[config.mk]
export PLATFORM = ihp-sg13g2
export DESIGN_NAME = rr_arbiter_param
export DESIGN_NICKNAME = d
export VERILOG_FILES = /design/src/rtl/rr_arb_pkg.sv /design/src/rtl/rr_arbiter_param_pick.sv /design/src/rtl/rr_arbiter_param.sv
export SDC_FILE = /design/constraint.sdc
export NUM_CORES = 1
export LEC_CHECK = 0
export BUFFER_PORTS_ARGS = -buffer_cell sg13g2_buf_2
export CORE_AREA = 25 25 88 91
export CTS_CLUSTER_DIAMETER = 40
export DETAILED_ROUTE_END_ITERATION = 16
export DIE_AREA = 0 0 113 116
export MAX_ROUTING_LAYER = Metal4
export PLACE_DENSITY = 0.51
export SLEW_MARGIN = 20
export SYNTH_ARGS = -nofsm -noshare
export SYNTH_HDL_FRONTEND = slang
export SYNTH_SLANG_ARGS = --single-unit
[constraint.sdc]
create_clock -name clk -period 1.2 [get_ports clk]
set_input_delay 0.06 -clock clk [delete_from_list [all_inputs] [get_ports clk]]
set_output_delay 0.06 -clock clk [all_outputs]
set_load 0.02 [all_outputs]
[src/rtl/rr_arb_pkg.sv]
// Shared arbiter helpers: index width and one-hot to index.
package rr_arb_pkg;

  function automatic int idw(input int n);
    return (n > 1) ? $clog2(n) : 1;
  endfunction

  function automatic logic [4:0] oh2idx(input logic [31:0] oh);
    logic [4:0] r;
    r = '0;
    for (int i = 0; i < 32; i++)
      if (oh[i]) r = r | 5'(i);
    return r;
  endfunction

endpackage

[src/rtl/rr_arbiter_param_pick.sv]
// Round-robin winner select: rotate req by ptr, take the lowest set bit,
// rotate the one-hot back.
module rr_pick
  import rr_arb_pkg::*;
#(
  parameter int N   = 4,
  parameter int IDW = 2
) (
  input  logic [N-1:0]   req,
  input  logic [IDW-1:0] ptr,
  output logic [N-1:0]   win_oh,
  output logic [IDW-1:0] win_idx,
  output logic           any
);

  logic [2*N-1:0] dbl;
  logic [2*N-1:0] back;
  logic [N-1:0]   rot;
  logic [N-1:0]   rot_oh;

  always_comb begin
    dbl     = {req, req} >> ptr;
    rot     = dbl[N-1:0];
    rot_oh  = rot & (~rot + N'(1));
    back    = {rot_oh, rot_oh} << ptr;
    win_oh  = back[2*N-1:N];
    win_idx = IDW'(oh2idx(32'(win_oh)));
    any     = |req;
  end

endmodule

[src/rtl/rr_arbiter_param.sv]
// N-way round-robin arbiter with per-burst hold limit and
// registered one-hot / binary grant.
module rr_arbiter_param
  import rr_arb_pkg::*;
#(
  parameter  int N        = 4,
  parameter  int MAX_HOLD = 4,
  localparam int IDW      = idw(N)
) (
  input  logic           clk,
  input  logic           rst_n,
  input  logic [N-1:0]   req,
  output logic [N-1:0]   grant,
  output logic [IDW-1:0] grant_id,
  output logic           grant_valid
);

  localparam int HW = (MAX_HOLD > 1) ? $clog2(MAX_HOLD) : 1;

  logic [IDW-1:0] ptr;
  logic [HW-1:0]  hold_cnt;
  logic [N-1:0]   win_oh;
  logic [IDW-1:0] win_idx;
  logic           any;
  logic           keep;

  rr_pick #(
    .N   (N),
    .IDW (IDW)
  ) u_pick (
    .req     (req),
    .ptr     (ptr),
    .win_oh  (win_oh),
    .win_idx (win_idx),
    .any     (any)
  );

  // hold_cnt never exceeds MAX_HOLD-1, so != is the same as <
  assign keep = grant_valid && |(req & grant) &&
                (hold_cnt != HW'(MAX_HOLD - 1));

  always_ff @(posedge clk or negedge rst_n) begin
    if (!rst_n) begin
      ptr         <= '0;
      hold_cnt    <= '0;
      grant       <= '0;
      grant_id    <= '0;
      grant_valid <= 1'b0;
    end else if (keep) begin
      hold_cnt <= hold_cnt + HW'(1);
    end else if (any) begin
      grant       <= win_oh;
      grant_id    <= win_idx;
      grant_valid <= 1'b1;
      hold_cnt    <= '0;
      ptr         <= (win_idx == IDW'(N - 1)) ? '0 : win_idx + IDW'(1);
    end else begin
      grant       <= '0;
      grant_id    <= '0;
      grant_valid <= 1'b0;
      hold_cnt    <= '0;
    end
  end

endmodule

======== After elaboration in Yosys (flattened, before gate mapping) ========
Index checks and enable logic that the tools add are counted.
storage, ports and cells
  output and inout port bits .............. 7
  logic and storage cells ................. 29
  register bits ........................... 11
  input bits .............................. 6
operators by class
  muxes and demuxes ....................... 8
  add/subtract/negate cells ............... 3
  eq/ne operators ......................... 2
  bitwise operators ....................... 4
  reductions and logical operators ........ 5
  shifts and indexed selects .............. 2
operators by type and width
  cell                                                            number
  2-bit 2-to-1 mux                                                5
  4-bit bitwise AND                                               2
  4-bit OR reduction                                              2
  8-bit by 2-bit << shifter with 8-bit output                     1
  8-bit by 2-bit >> shifter with 4-bit output                     1
  2-bit by 1-bit adder with 2-bit output (second input constant)  2
  4-bit by 1-bit adder with 4-bit output (second input constant)  1
  4-bit 2-to-1 mux                                                1
  4-bit NOT                                                       1
  2-bit equality test (second input constant)                     1
  1-bit logical AND                                               2
  1-bit 2-to-1 mux                                                2
  2-bit != test (second input constant)                           1
  2-bit AND reduction                                             1
  1-bit NOT                                                       1

======== Depth between registers and ports, before layout ========
Gate-level depths: netlist of run 1.
  depth in word-level cells ............... 10
  depth in mapped cells ................... 6

======== By module ========
From an unflattened synthesis of run 1, not the netlist that was laid out.
second synthesis, totals
  cell total of the unflattened synthesis .. 77
  area total of the unflattened synthesis .. 1170.2 sq um
by module, submodules not included
  module            instances  area each (sq um)  cells each  sequential area each (sq um)
  rr_arbiter_param  1          869.0              45          538.9
  rr_pick           1          301.2              32          0.0

======== Worst setup path after synthesis of run 1 ========
Ideal clock, no wire load.
  kind .................................... register to register
  start ................................... register grant[1]
  end ..................................... register grant[2]
  path slack .............................. 291 ps
  clock period less this slack ............ 909 ps
  arrival ................................. 782 ps
  setup time .............................. 128 ps
  cell stages (with the launch flop) ...... 7
  cell sequence ........................... dfrbpq_1 -> a22oi_1 -> a221oi_1 -> buf_2 -> buf_8 -> nand2_1 -> o21ai_1
between the ends
  longest elaborated chain between the ends .. 4
RTL lines
  element                         line                    source
  start: declaration              rr_arbiter_param.sv:13  output logic [N-1:0] grant,
  start signal: assignment        rr_arbiter_param.sv:52  grant <= win_oh;
  4-bit bitwise AND               rr_arbiter_param.sv:39  assign keep = grant_valid && |(req & grant) &&
  4-bit OR reduction              rr_arbiter_param.sv:39
  1-bit logical AND (2 in a row)  rr_arbiter_param.sv:39
No other way between the ends.
A chain may end at the register's enable or synchronous reset.

======== Worst setup path after layout of run 1 ========
  start ................................... register grant[1]
  end ..................................... register ptr[1]
between the ends
  longest elaborated chain between the ends .. 6
RTL lines
  element                         line                    source
  4-bit bitwise AND               rr_arbiter_param.sv:39
  4-bit OR reduction              rr_arbiter_param.sv:39
  1-bit logical AND (2 in a row)  rr_arbiter_param.sv:39
  1-bit NOT (no line)             -
  2-bit AND reduction (no line)   -
  end signal: assignment          rr_arbiter_param.sv:56  ptr <= (win_idx == IDW'(N - 1)) ? '0 : win_idx + IDW'(1);
  end: declaration                rr_arbiter_param.sv:20  logic [IDW-1:0] ptr;
No other way between the ends.

==> summary.txt, run 1 <==
Outcome
  – Run status: finished, final reports clean

Route
  – Metal3 WL: 922 um
  – Drt pass-1 iters: 4
  – WL final: 2.15 mm
  – Iter 0 DRT Violations: 40
  – Metal4 routed wirelength: 0 um
  – Post-route ant nets: 0
  – Post-DR wirelength/cell: 23.4 um
  – Per-cell via count in the routed design: 5.79
  – DR vias: 533
  – Detailed-routing wirelength on Metal2: 1.23 mm
  – Drt drc: 0

Placed design
  – Last weighted congestion value of the routability-driven placer: 0.593
  – DP Cell Count: 88
  – Post-detailed-placement half-perimeter wirelength: 1.74 mm
  – Number of port buffers: 12
  – Cell area reported after detailed placement: 1240 um2
  – Pre-CTS setup slack: 238 ps

Floorplanning
  – Die extent in y: 116 um
  – Number of primary I/O pins: 13
  – Die width: 113 um
  – Starting Density: 28.1%
  – Tap cell count: 0
  – Row cnt: 17
  – Area of the core: 4010 um2
  – Die Area: 13100 um2

Pwr
  – Worst IR Drop VDD: 3640 uV
  – Power after layout: 0.00149 W
  – Cell leakage power: 171 nW
  – Total power per unit cell area: 1180 nW/um2

Timing
  – Setup-failing EPs final: 0
  – Measured slew at the worst slew-check pin: 223 ps
  – Peak clock frequency supported by timing: 0.995 GHz
  – Worst setup skew after layout: 6.90 ps
  – Clock period minus final worst setup slack: 1000 ps
  – Period utilization: 83.7%
  – Number of max-fanout violations in the final report: 0
  – RSZ-0062 raised after global routing: false
  – Number of hold violations in the final report: 0
  – Setup Total Neg Slack: 0 ps
  – Final worst-path setup slack: 195 ps
  – Relative max-transition margin: 91.1%
  – Max Transition Viols Final: 0

Worst setup path
  – Data arrival time of the worst path: 1050 ps
  – Cell chain of the critical path: a22oi_1 > a221oi_1 > buf_1 > nor2_2 > mux2_1
  – Category of cells accounting for the largest share of critical-path delay: compound AO/OA/AOI/OAI gates
  – Critical Path RT: 1250 ps
  – Element type at the critical path end: flip-flop
  – Startpoint Class: flip-flop
  – Number of buffer and inverter stages on the critical path: 1
  – Crit-path slowest cell: dfrbpq_1
  – R2R Setup Slk: 200 ps
  – CP Class: reg2reg
  – Maximum cell stage delay along the critical path: 220 ps
  – Crit Path Max Fanout: 7

Logic synthesis
  – Share of Yosys cell area claimed by the top area cell type: 47.9%
  – Leading area contributor after synthesis: dfrbpq_1
  – Prevailing post-synth register cell: dfrbpq_1
  – Netlist cell types: 20
  – Netlist area before placement: 1120 um2
  – Most instantiated library cell after synthesis: o21ai_1
  – Post-synthesis instance total: 73
  – Main area contributors after synthesis: dfrbpq_1 (48%), o21ai_1 (9.7%), nand2_1 (5.8%)
  – Post-synth top cells: o21ai_1 (12), dfrbpq_1 (11), nand2_1 (9)
  – Average footprint of a synthesized cell: 15.4 um2
  – Synthesized netlist net count: 79
  – Seq cells post-synth: 11
  – YS warnings: 1
  – Sequential area share after synthesis: 47.9%

CTS
  – CTS tree: built
  – CTS Buffer Depth: 2
  – Total clock buffers created by CTS: 3
  – Clk sinks: 11
  – Post-cts repair resize count: 0
  – Post-CTS setup buffer count: 0
  – Clock-pin slew reported for the worst setup and hold paths after clock tree synthesis: 60 ps
  – Skew-Pair Late Insertion Delay: 160 ps
  – Hold_buf cts: 0
  – Root buf cell: buf_2
  – Maximum level of the CTS H-tree: 1

Cells and area
  – Multi-input gate area in the final layout: 501 um2
  – Final instance area: 1270 um2
  – Fin cells: 92
  – Sequential cell area: 539 um2
  – Number of diodes added for antenna fixing: 0
  – Fraction of final layout cells sized beyond drive strength 1: 19.6%
  – FILL cells: 293
  – Total Nets Final: 99
  – Syn-to-layout area delta: 12.7%

Global route
  – Leftover overflow at the end of global routing: 0
  – Global-route wire length before repair: 3.54 mm
  – Total Routing Usage GR: 3.40%
  – Number of global-route vias before repair: 559
  – Antenna violations before repair: 0
  – Largest net degree at the start of global routing: 9

Hold path
  – Worst min-delay path category: in2async

Flow run
  – Max cap viols: 0
-- sequential cells by signal, indices dropped and copies added, names as in the netlist --
| name | cells |
|---|---|
| grant_valid | 1 |
| grant_id | 2 |
| grant | 4 |
| hold_cnt | 2 |
| ptr | 2 |
-- power by group --
| part | total (W) | internal [W] | switching, W |
|---|---|---|---|
| Clock | 0.000125 | 0.0000524 | 0.0000726 |
| Sequential | 0.000797 | 0.000719 | 0.0000776 |
| Combinational | 0.000570 | 0.000250 | 0.000320 |
| Total | 0.00149 | 0.00102 | 0.000470 |
-- logic make-up after synthesis --
group | share of synthesized area [%]
DFF | 47.9
muxes | 3.23
buffers and inverters | 7.58
AOI/OAI and AO/OA | 22.4
and+or+nand+nor | 18.9
-- metal layers --
| metal | up-vias | track usage (%) | share of wire (%) |
|---|---|---|---|
| Metal4 | 0 | 0 | 0 |
| Metal2 | 235 | 6.61 | 57 |
| Metal3 | 0 | 3.56 | 43 |
| Metal1 | 298 | - | - |
| Metal5 | - | - | 0 |
-- final timing paths --
kind / startpoint / to / cells after the start
worst min-delay path: rst_n / grant_id[0] / 1
min in group clk: req[1] / grant[1] / 3
max in group asynchronous: rst_n / grant_valid / 2
worst max-delay path: grant[1] / ptr[1] / 5
worst min register to register: grant_valid / hold_cnt[0] / 2
worst max register to register: grant[1] / ptr[1] / 5
-- layout by cell type (no fill, tap or decap), drive strengths merged --
| cell | instances |
|---|---|
| buf | 21 |
| o21ai | 12 |
| dfrbpq | 11 |
| inv | 9 |
| nand2 | 9 |
| a21oi | 5 |
| a22oi | 4 |
| nand2b | 4 |
| nor2b | 3 |
| nor2 | 3 |
| a221oi | 2 |
| mux2 | 2 |
| a21o | 2 |
| nor3 | 2 |
| nand3b | 1 |
| or2 | 1 |
| nand3 | 1 |
-- area by class of cell --
cell class / count / share of cell area, %
Multi-Input combinational cell: 51 / 39.5
Clock inverter: 1 / 0.429
Inverter: 8 / 3.43
Sequential cell: 11 / 42.5
Clock buffer: 3 / 2.15
Timing Repair Buffer: 18 / 12.0
-- worst reg2reg max path: cells and delay by family (launching register included) --
| kind | cells | stage delay, ps |
|---|---|---|
| AO/OA/AOI/OAI | 2 | 290 |
| multiplexers | 1 | 130 |
| flip-flops | 1 | 220 |
| AND/OR/NAND/NOR | 1 | 70 |
| buffers and inverters | 1 | 190 |
-- metrics by stage --
stage	utilization, %	hold slack, ps
6_report	31.6	88.2
3_5_place_dp	30.8	254
3_3_place_gp	30.8	253
5_1_grt	31.6	84.4
4_1_cts	31.6	84.8
2_1_floorplan	-	157
(Power assumes the default switching activity.)
==> run 2: changes to the inputs <==
- ABC_AREA: default -> 1
- PLACE_DENSITY: 0.51 -> 0.59
- clock period: 1.2 -> 0.8 ns (I/O delays scaled with it)
==> summary.txt, run 2 <==
Pwr
  – Cell leakage power: 152 nW
  – Total power per unit cell area: 1860 nW/um2
  – Worst IR Drop VDD: 18600 uV

Timing
  – Number of hold violations in the final report: 0
  – Tightest hold margin: 66.2 ps
  – Final worst-path setup slack: -321 ps
  – Worst setup skew after layout: 7.33 ps
  – Peak clock frequency supported by timing: 0.892 GHz
  – Measured slew at the worst slew-check pin: 159 ps
  – Max Transition Viols Final: 0
  – RSZ-0062 raised after global routing: true
  – Relative max-transition margin: 93.6%
  – Setup Total Neg Slack: -2280 ps
  – Number of max-fanout violations in the final report: 0
  – Clock period minus final worst setup slack: 1120 ps
  – Period utilization: 140%
  – Setup-failing EPs final: 9

Route
  – Metal4 routed wirelength: 31 um
  – Post-route ant nets: 0
  – Drt pass-1 iters: 4
  – Iter 0 DRT Violations: 41
  – DR vias: 748
  – Drt drc: 0
  – Detailed-routing wirelength on Metal2: 1.51 mm
  – Uppermost layer routed: Metal4
  – Metal3 WL: 1.25 mm
  – WL final: 2.79 mm
  – Post-DR wirelength/cell: 19.8 um
  – Per-cell via count in the routed design: 5.30

Cells and area
  – Most frequent standard cell in the layout excluding fill and tap cells: buf_1
  – Fraction of final layout cells sized beyond drive strength 1: 29.1%
  – Commonest cells after routing, fill and taps aside: buf_1 (28), nand2_1 (25), buf_2 (16), nand3_1 (14), nand2_2 (11)
  – Number of diodes added for antenna fixing: 0
  – Total Nets Final: 148
  – FILL cells: 266
  – Syn-to-layout area delta: 25.8%
  – Number of flip-flops under the largest register name: 4
  – Finished Core Util: 41.7%
  – Most flops, register: grant

CTS
  – Clock-pin slew reported for the worst setup and hold paths after clock tree synthesis: 70 ps
  – Maximum level of the CTS H-tree: 1
  – Hold_buf cts: 0
  – Clk sinks: 11
  – CTS Buffer Depth: 2
  – CTS tree: built
  – Total clock buffers created by CTS: 3
  – Skew-Pair Late Insertion Delay: 170 ps
  – Root buf cell: buf_2

Floorplanning
  – Die width: 113 um
  – Die extent in y: 116 um
  – Die Area: 13100 um2
  – Starting Density: 33.2%
  – Tap cell count: 0
  – Area of the core: 4010 um2
  – Number of primary I/O pins: 13
  – Row cnt: 17

Logic synthesis
  – Seq cells post-synth: 11
  – Prevailing post-synth register cell: dfrbpq_1
  – Sequential area share after synthesis: 40.5%
  – Netlist cell types: 21
  – Post-synth top cells: nand2_1 (28), nand3_1 (14), dfrbpq_1 (11)
  – Multiplexer area fraction after synthesis: 0%
  – Share of Yosys cell area claimed by the top area cell type: 40.5%
  – YS warnings: 1
  – Leading area contributor after synthesis: dfrbpq_1
  – Netlist area before placement: 1330 um2
  – Synthesized netlist net count: 103
  – Average footprint of a synthesized cell: 13.7 um2
  – Post-synthesis instance total: 97
  – Area fraction in and, or, nand and nor cells after synthesis: 40.0%
  – Most instantiated library cell after synthesis: nand2_1
  – Area fraction in compound gates after synthesis: 8.32%
  – Main area contributors after synthesis: dfrbpq_1 (41%), nand2_1 (15%), nand3_1 (9.5%)
  – Xor and xnor area share after synthesis: 0%
  – Largest family of logic cells by synthesized area: simple AND/OR/NAND/NOR gates

Outcome
  – Violated checks: setup timing
  – Run status: finished with violations

Global route
  – Leftover overflow at the end of global routing: 0
  – Global-route wire length before repair: 4.50 mm
  – Antenna violations before repair: 0
  – Number of global-route vias before repair: 773
  – Largest net degree at the start of global routing: 9
  – Total Routing Usage GR: 4.21%

Worst setup path
  – Startpoint Class: flip-flop
  – CP Class: reg2reg
  – Element type at the critical path end: flip-flop
  – Data arrival time of the worst path: 1150 ps
  – Critical Path RT: 830 ps
  – Crit Path Max Fanout: 6

Hold path
  – Worst min-delay path category: in2async

Placed design
  – Post-detailed-placement half-perimeter wirelength: 2.20 mm
  – Number of port buffers: 12
  – Last weighted congestion value of the routability-driven placer: 0.602

Flow run
  – Max cap viols: 0
==> run 2: cell types whose count changed in the layout (fill, tap and decap cells not counted), moves of 3 or more <==
cell,delta
nand2_2,+11
o21ai_1,-7
buf_1,+22
nor2_2,+4
nand2b_1,-3
nor2b_1,-3
nand3_1,+13
a22oi_1,-4
nand2_1,+16
==> run 2: timing repair <==
item                       CTS  global route
setup endpoints to repair   10            10
pin swaps                    4             5
setup buffers                4             2
resized for setup            4             3
==> run 2: cell families after synthesis <==
logic type | after synthesis
simple gates | 62
flops | 11
compound gates | 11
buf+inv | 13
==> run 2: worst max-delay path, stage by stage, from the launching register on <==
cell	delay, ps
dfrbpq_2	260
inv_8	40
nand2_2	30
nand3_1	100
nand2_2	70
nand2_2	60
nor2_2	80
nand2_1	80
and2_1	100
nand2_1	50
nand2_2	60
o21ai_1	50
==> run 2: through the flow <==
stage / instances / setup WS [ps] / power [W] / area, um2
final: 141 / -321 / 0.00312 / 1670
after global routing: 141 / -412 / 0.00337 / 1670
after CTS: 139 / -283 / 0.00307 / 1650
after detailed placement: 131 / -258 / 0.00276 / 1560
after global placement: 131 / -247 / 0.00275 / 1560
after floorplan: 97 / -188 / 0.00237 / 1340
==> run 2: worst paths after layout <==
kind                       slack, ps         from  cells after the start           to
min                               70        rst_n                      1  grant_id[0]
max in group asynchronous        530        rst_n                      2     grant[3]
max                             -320       ptr[0]                     11     grant[3]
min in group clk                 180       req[0]                      3  grant_valid
max reg2reg                     -320       ptr[0]                     11     grant[3]
min reg2reg                      310  hold_cnt[1]                      2  hold_cnt[1]
==> run 2: where the power goes <==
group	internal, W	switching, W	total [W]
Sequential	0.00110	0.000123	0.00122
Clock	0.0000790	0.000122	0.000201
Combinational	0.000710	0.000984	0.00169
==> run 2: per-layer routing <==
| metal | global-route usage (%) | vias up |
|---|---|---|
| Metal3 | 4.90 | 10 |
| Metal4 | 0 | 0 |
| Metal2 | 7.56 | 329 |
| Metal5 | - | - |
| Metal1 | - | 409 |
==> run 2: cell type report <==
| class | instances | area [um2] | share of cell area [%] |
|---|---|---|---|
| Clock buffer | 3 | 27.2 | 1.63 |
| Clock inverter | 1 | 5.44 | 0.325 |
| Inverter | 11 | 85.3 | 5.10 |
| Multi-Input combinational cell | 73 | 668 | 39.9 |
| Sequential cell | 11 | 543 | 32.4 |
| Timing Repair Buffer | 42 | 345 | 20.6 |
==> run 3: changes to the inputs <==
- MAX_ROUTING_LAYER: Metal4 -> default
==> summary.txt, run 3 (synthesized netlist as in run 2, its figures left out) <==
Timing
  – Clock period minus final worst setup slack: 1120 ps
  – RSZ-0062 raised after global routing: true
  – Tightest hold margin: 63.9 ps
  – Number of max-fanout violations in the final report: 0
  – Setup Total Neg Slack: -2290 ps
  – Worst setup skew after layout: 6.02 ps
  – Final worst-path setup slack: -321 ps
  – Relative max-transition margin: 93.7%
  – Max Transition Viols Final: 0
  – Peak clock frequency supported by timing: 0.892 GHz
  – Number of hold violations in the final report: 0
  – Measured slew at the worst slew-check pin: 157 ps
  – Setup-failing EPs final: 9
  – Period utilization: 140%

Route
  – Drt drc: 0
  – Post-DR wirelength/cell: 19.8 um
  – Drt pass-1 iters: 4
  – DR vias: 759
  – Iter 0 DRT Violations: 52
  – Metal3 WL: 1.24 mm
  – Per-cell via count in the routed design: 5.38
  – Metal4 routed wirelength: 59 um
  – Detailed-routing wirelength on Metal2: 1.49 mm
  – WL final: 2.79 mm
  – Post-route ant nets: 0

Cells and area
  – Commonest cells after routing, fill and taps aside: buf_1 (28), nand2_1 (25), buf_2 (16), nand3_1 (14), nand2_2 (11)
  – Most frequent standard cell in the layout excluding fill and tap cells: buf_1
  – Fraction of final layout cells sized beyond drive strength 1: 29.1%
  – Syn-to-layout area delta: 25.8%
  – Most flops, register: grant
  – Total Nets Final: 148
  – Number of flip-flops under the largest register name: 4
  – Number of diodes added for antenna fixing: 0
  – Finished Core Util: 41.7%

Worst setup path
  – Reg2Reg Depth: 11
  – Number of buffer and inverter stages on the critical path: 1
  – Critical Path RT: 830 ps
  – Most used cell along the critical path: nand2_2
  – Element type at the critical path end: flip-flop
  – Cell chain of the critical path: inv_8 > nand2_2 > nand3_1 > nand2_2 > nand2_2 > nor2_2 > nand2_1 > and2_1 > nand2_1 > nand2_2 > o21ai_1
  – Crit Path Max Fanout: 6
  – Startpoint Class: flip-flop
  – Data arrival time of the worst path: 1150 ps
  – R2R Setup Slk: -320 ps
  – Crit-path slowest cell: dfrbpq_2
  – CP Class: reg2reg
  – Critical register-to-register path startpoint: ptr[0]
  – Category of cells accounting for the largest share of critical-path delay: simple AND/OR/NAND/NOR gates
  – Maximum cell stage delay along the critical path: 260 ps
  – FF-to-FF End: grant[3]

Pwr
  – Worst IR Drop VDD: 18500 uV
  – Cell leakage power: 152 nW
  – Total power per unit cell area: 1860 nW/um2

Global route
  – Total Routing Usage GR: 3.07%
  – Number of global-route vias before repair: 765
  – Largest net degree at the start of global routing: 9
  – Leftover overflow at the end of global routing: 0
  – Global-route wire length before repair: 4.52 mm
  – Antenna violations before repair: 0

CTS
  – Maximum level of the CTS H-tree: 1
  – Root buf cell: buf_2
  – Total clock buffers created by CTS: 3
  – CTS tree: built
  – CTS Buffer Depth: 2
  – Skew-Pair Late Insertion Delay: 170 ps
  – Clock-pin slew reported for the worst setup and hold paths after clock tree synthesis: 70 ps
  – Clk sinks: 11

Floorplanning
  – Die Area: 13100 um2
  – Row cnt: 17
  – Area of the core: 4010 um2
  – Die width: 113 um
  – Starting Density: 33.2%
  – Number of primary I/O pins: 13
  – Die extent in y: 116 um
  – Tap cell count: 0

Placed design
  – Pre-CTS setup slack: -258 ps
  – Post-detailed-placement half-perimeter wirelength: 2.20 mm
  – Last weighted congestion value of the routability-driven placer: 0.489
  – Number of port buffers: 12

Outcome
  – Run status: finished with violations
  – Violated checks: setup timing

Flow run
  – Max cap viols: 0

Hold path
  – Worst min-delay path category: in2async
==> run 3: cell counts in the layout (fill, tap and decap cells not counted) <==
No cell type changed its count.
==> run 3: area by class of cell <==
type                       count  area (um2)
clock buffer                   3        27.2
fill                         266        2340
inverter                      11        85.3
clock inverter                 1        5.44
timing repair buffer          42         345
multi-input combinational     73         668
sequential                    11         543
==> run 3: metal layers <==
layer   part of all wire, %  GRT usage [%]
Metal2                   54           7.31
Metal3                   44           4.90
Metal4                  2.1          0.316
Metal5                    0              0
==> run 3: repair_timing <==
| item | in CTS | in global routing |
|---|---|---|
| setup buffers | 4 | 2 |
| resized for setup | 4 | 3 |
| setup endpoints to repair | 10 | 10 |
| pin swaps | 4 | 4 |
| gates cloned | 0 | 0 |
| hold buffers | 0 | 0 |
==> run 3: metrics by stage <==
stage / power [W] / instance area, um2 / instances
global route: 0.00338 / 1670 / 141
floorplan: 0.00237 / 1340 / 97
global placement: 0.00275 / 1560 / 131
finish: 0.00312 / 1670 / 141
CTS: 0.00307 / 1650 / 139
detailed placement: 0.00276 / 1560 / 131
==> run 3: worst max-delay path by stage <==
stage	start	end	slack [ps]	cells after the start
after global placement	ptr[0]	ptr[1]	-250	9
after detailed placement	ptr[0]	ptr[1]	-260	12
after CTS	ptr[0]	grant[3]	-280	11
after global routing	ptr[0]	grant[3]	-410	11
after floorplan	ptr[0]	ptr[1]	-190	13
final	ptr[0]	grant[3]	-320	11
==> run 3: where the power goes <==
| group | total, W | internal (W) | switching (W) |
|---|---|---|---|
| logic | 0.00169 | 0.000709 | 0.000981 |
| clock network | 0.000201 | 0.0000790 | 0.000122 |
| registers | 0.00122 | 0.00110 | 0.000124 |
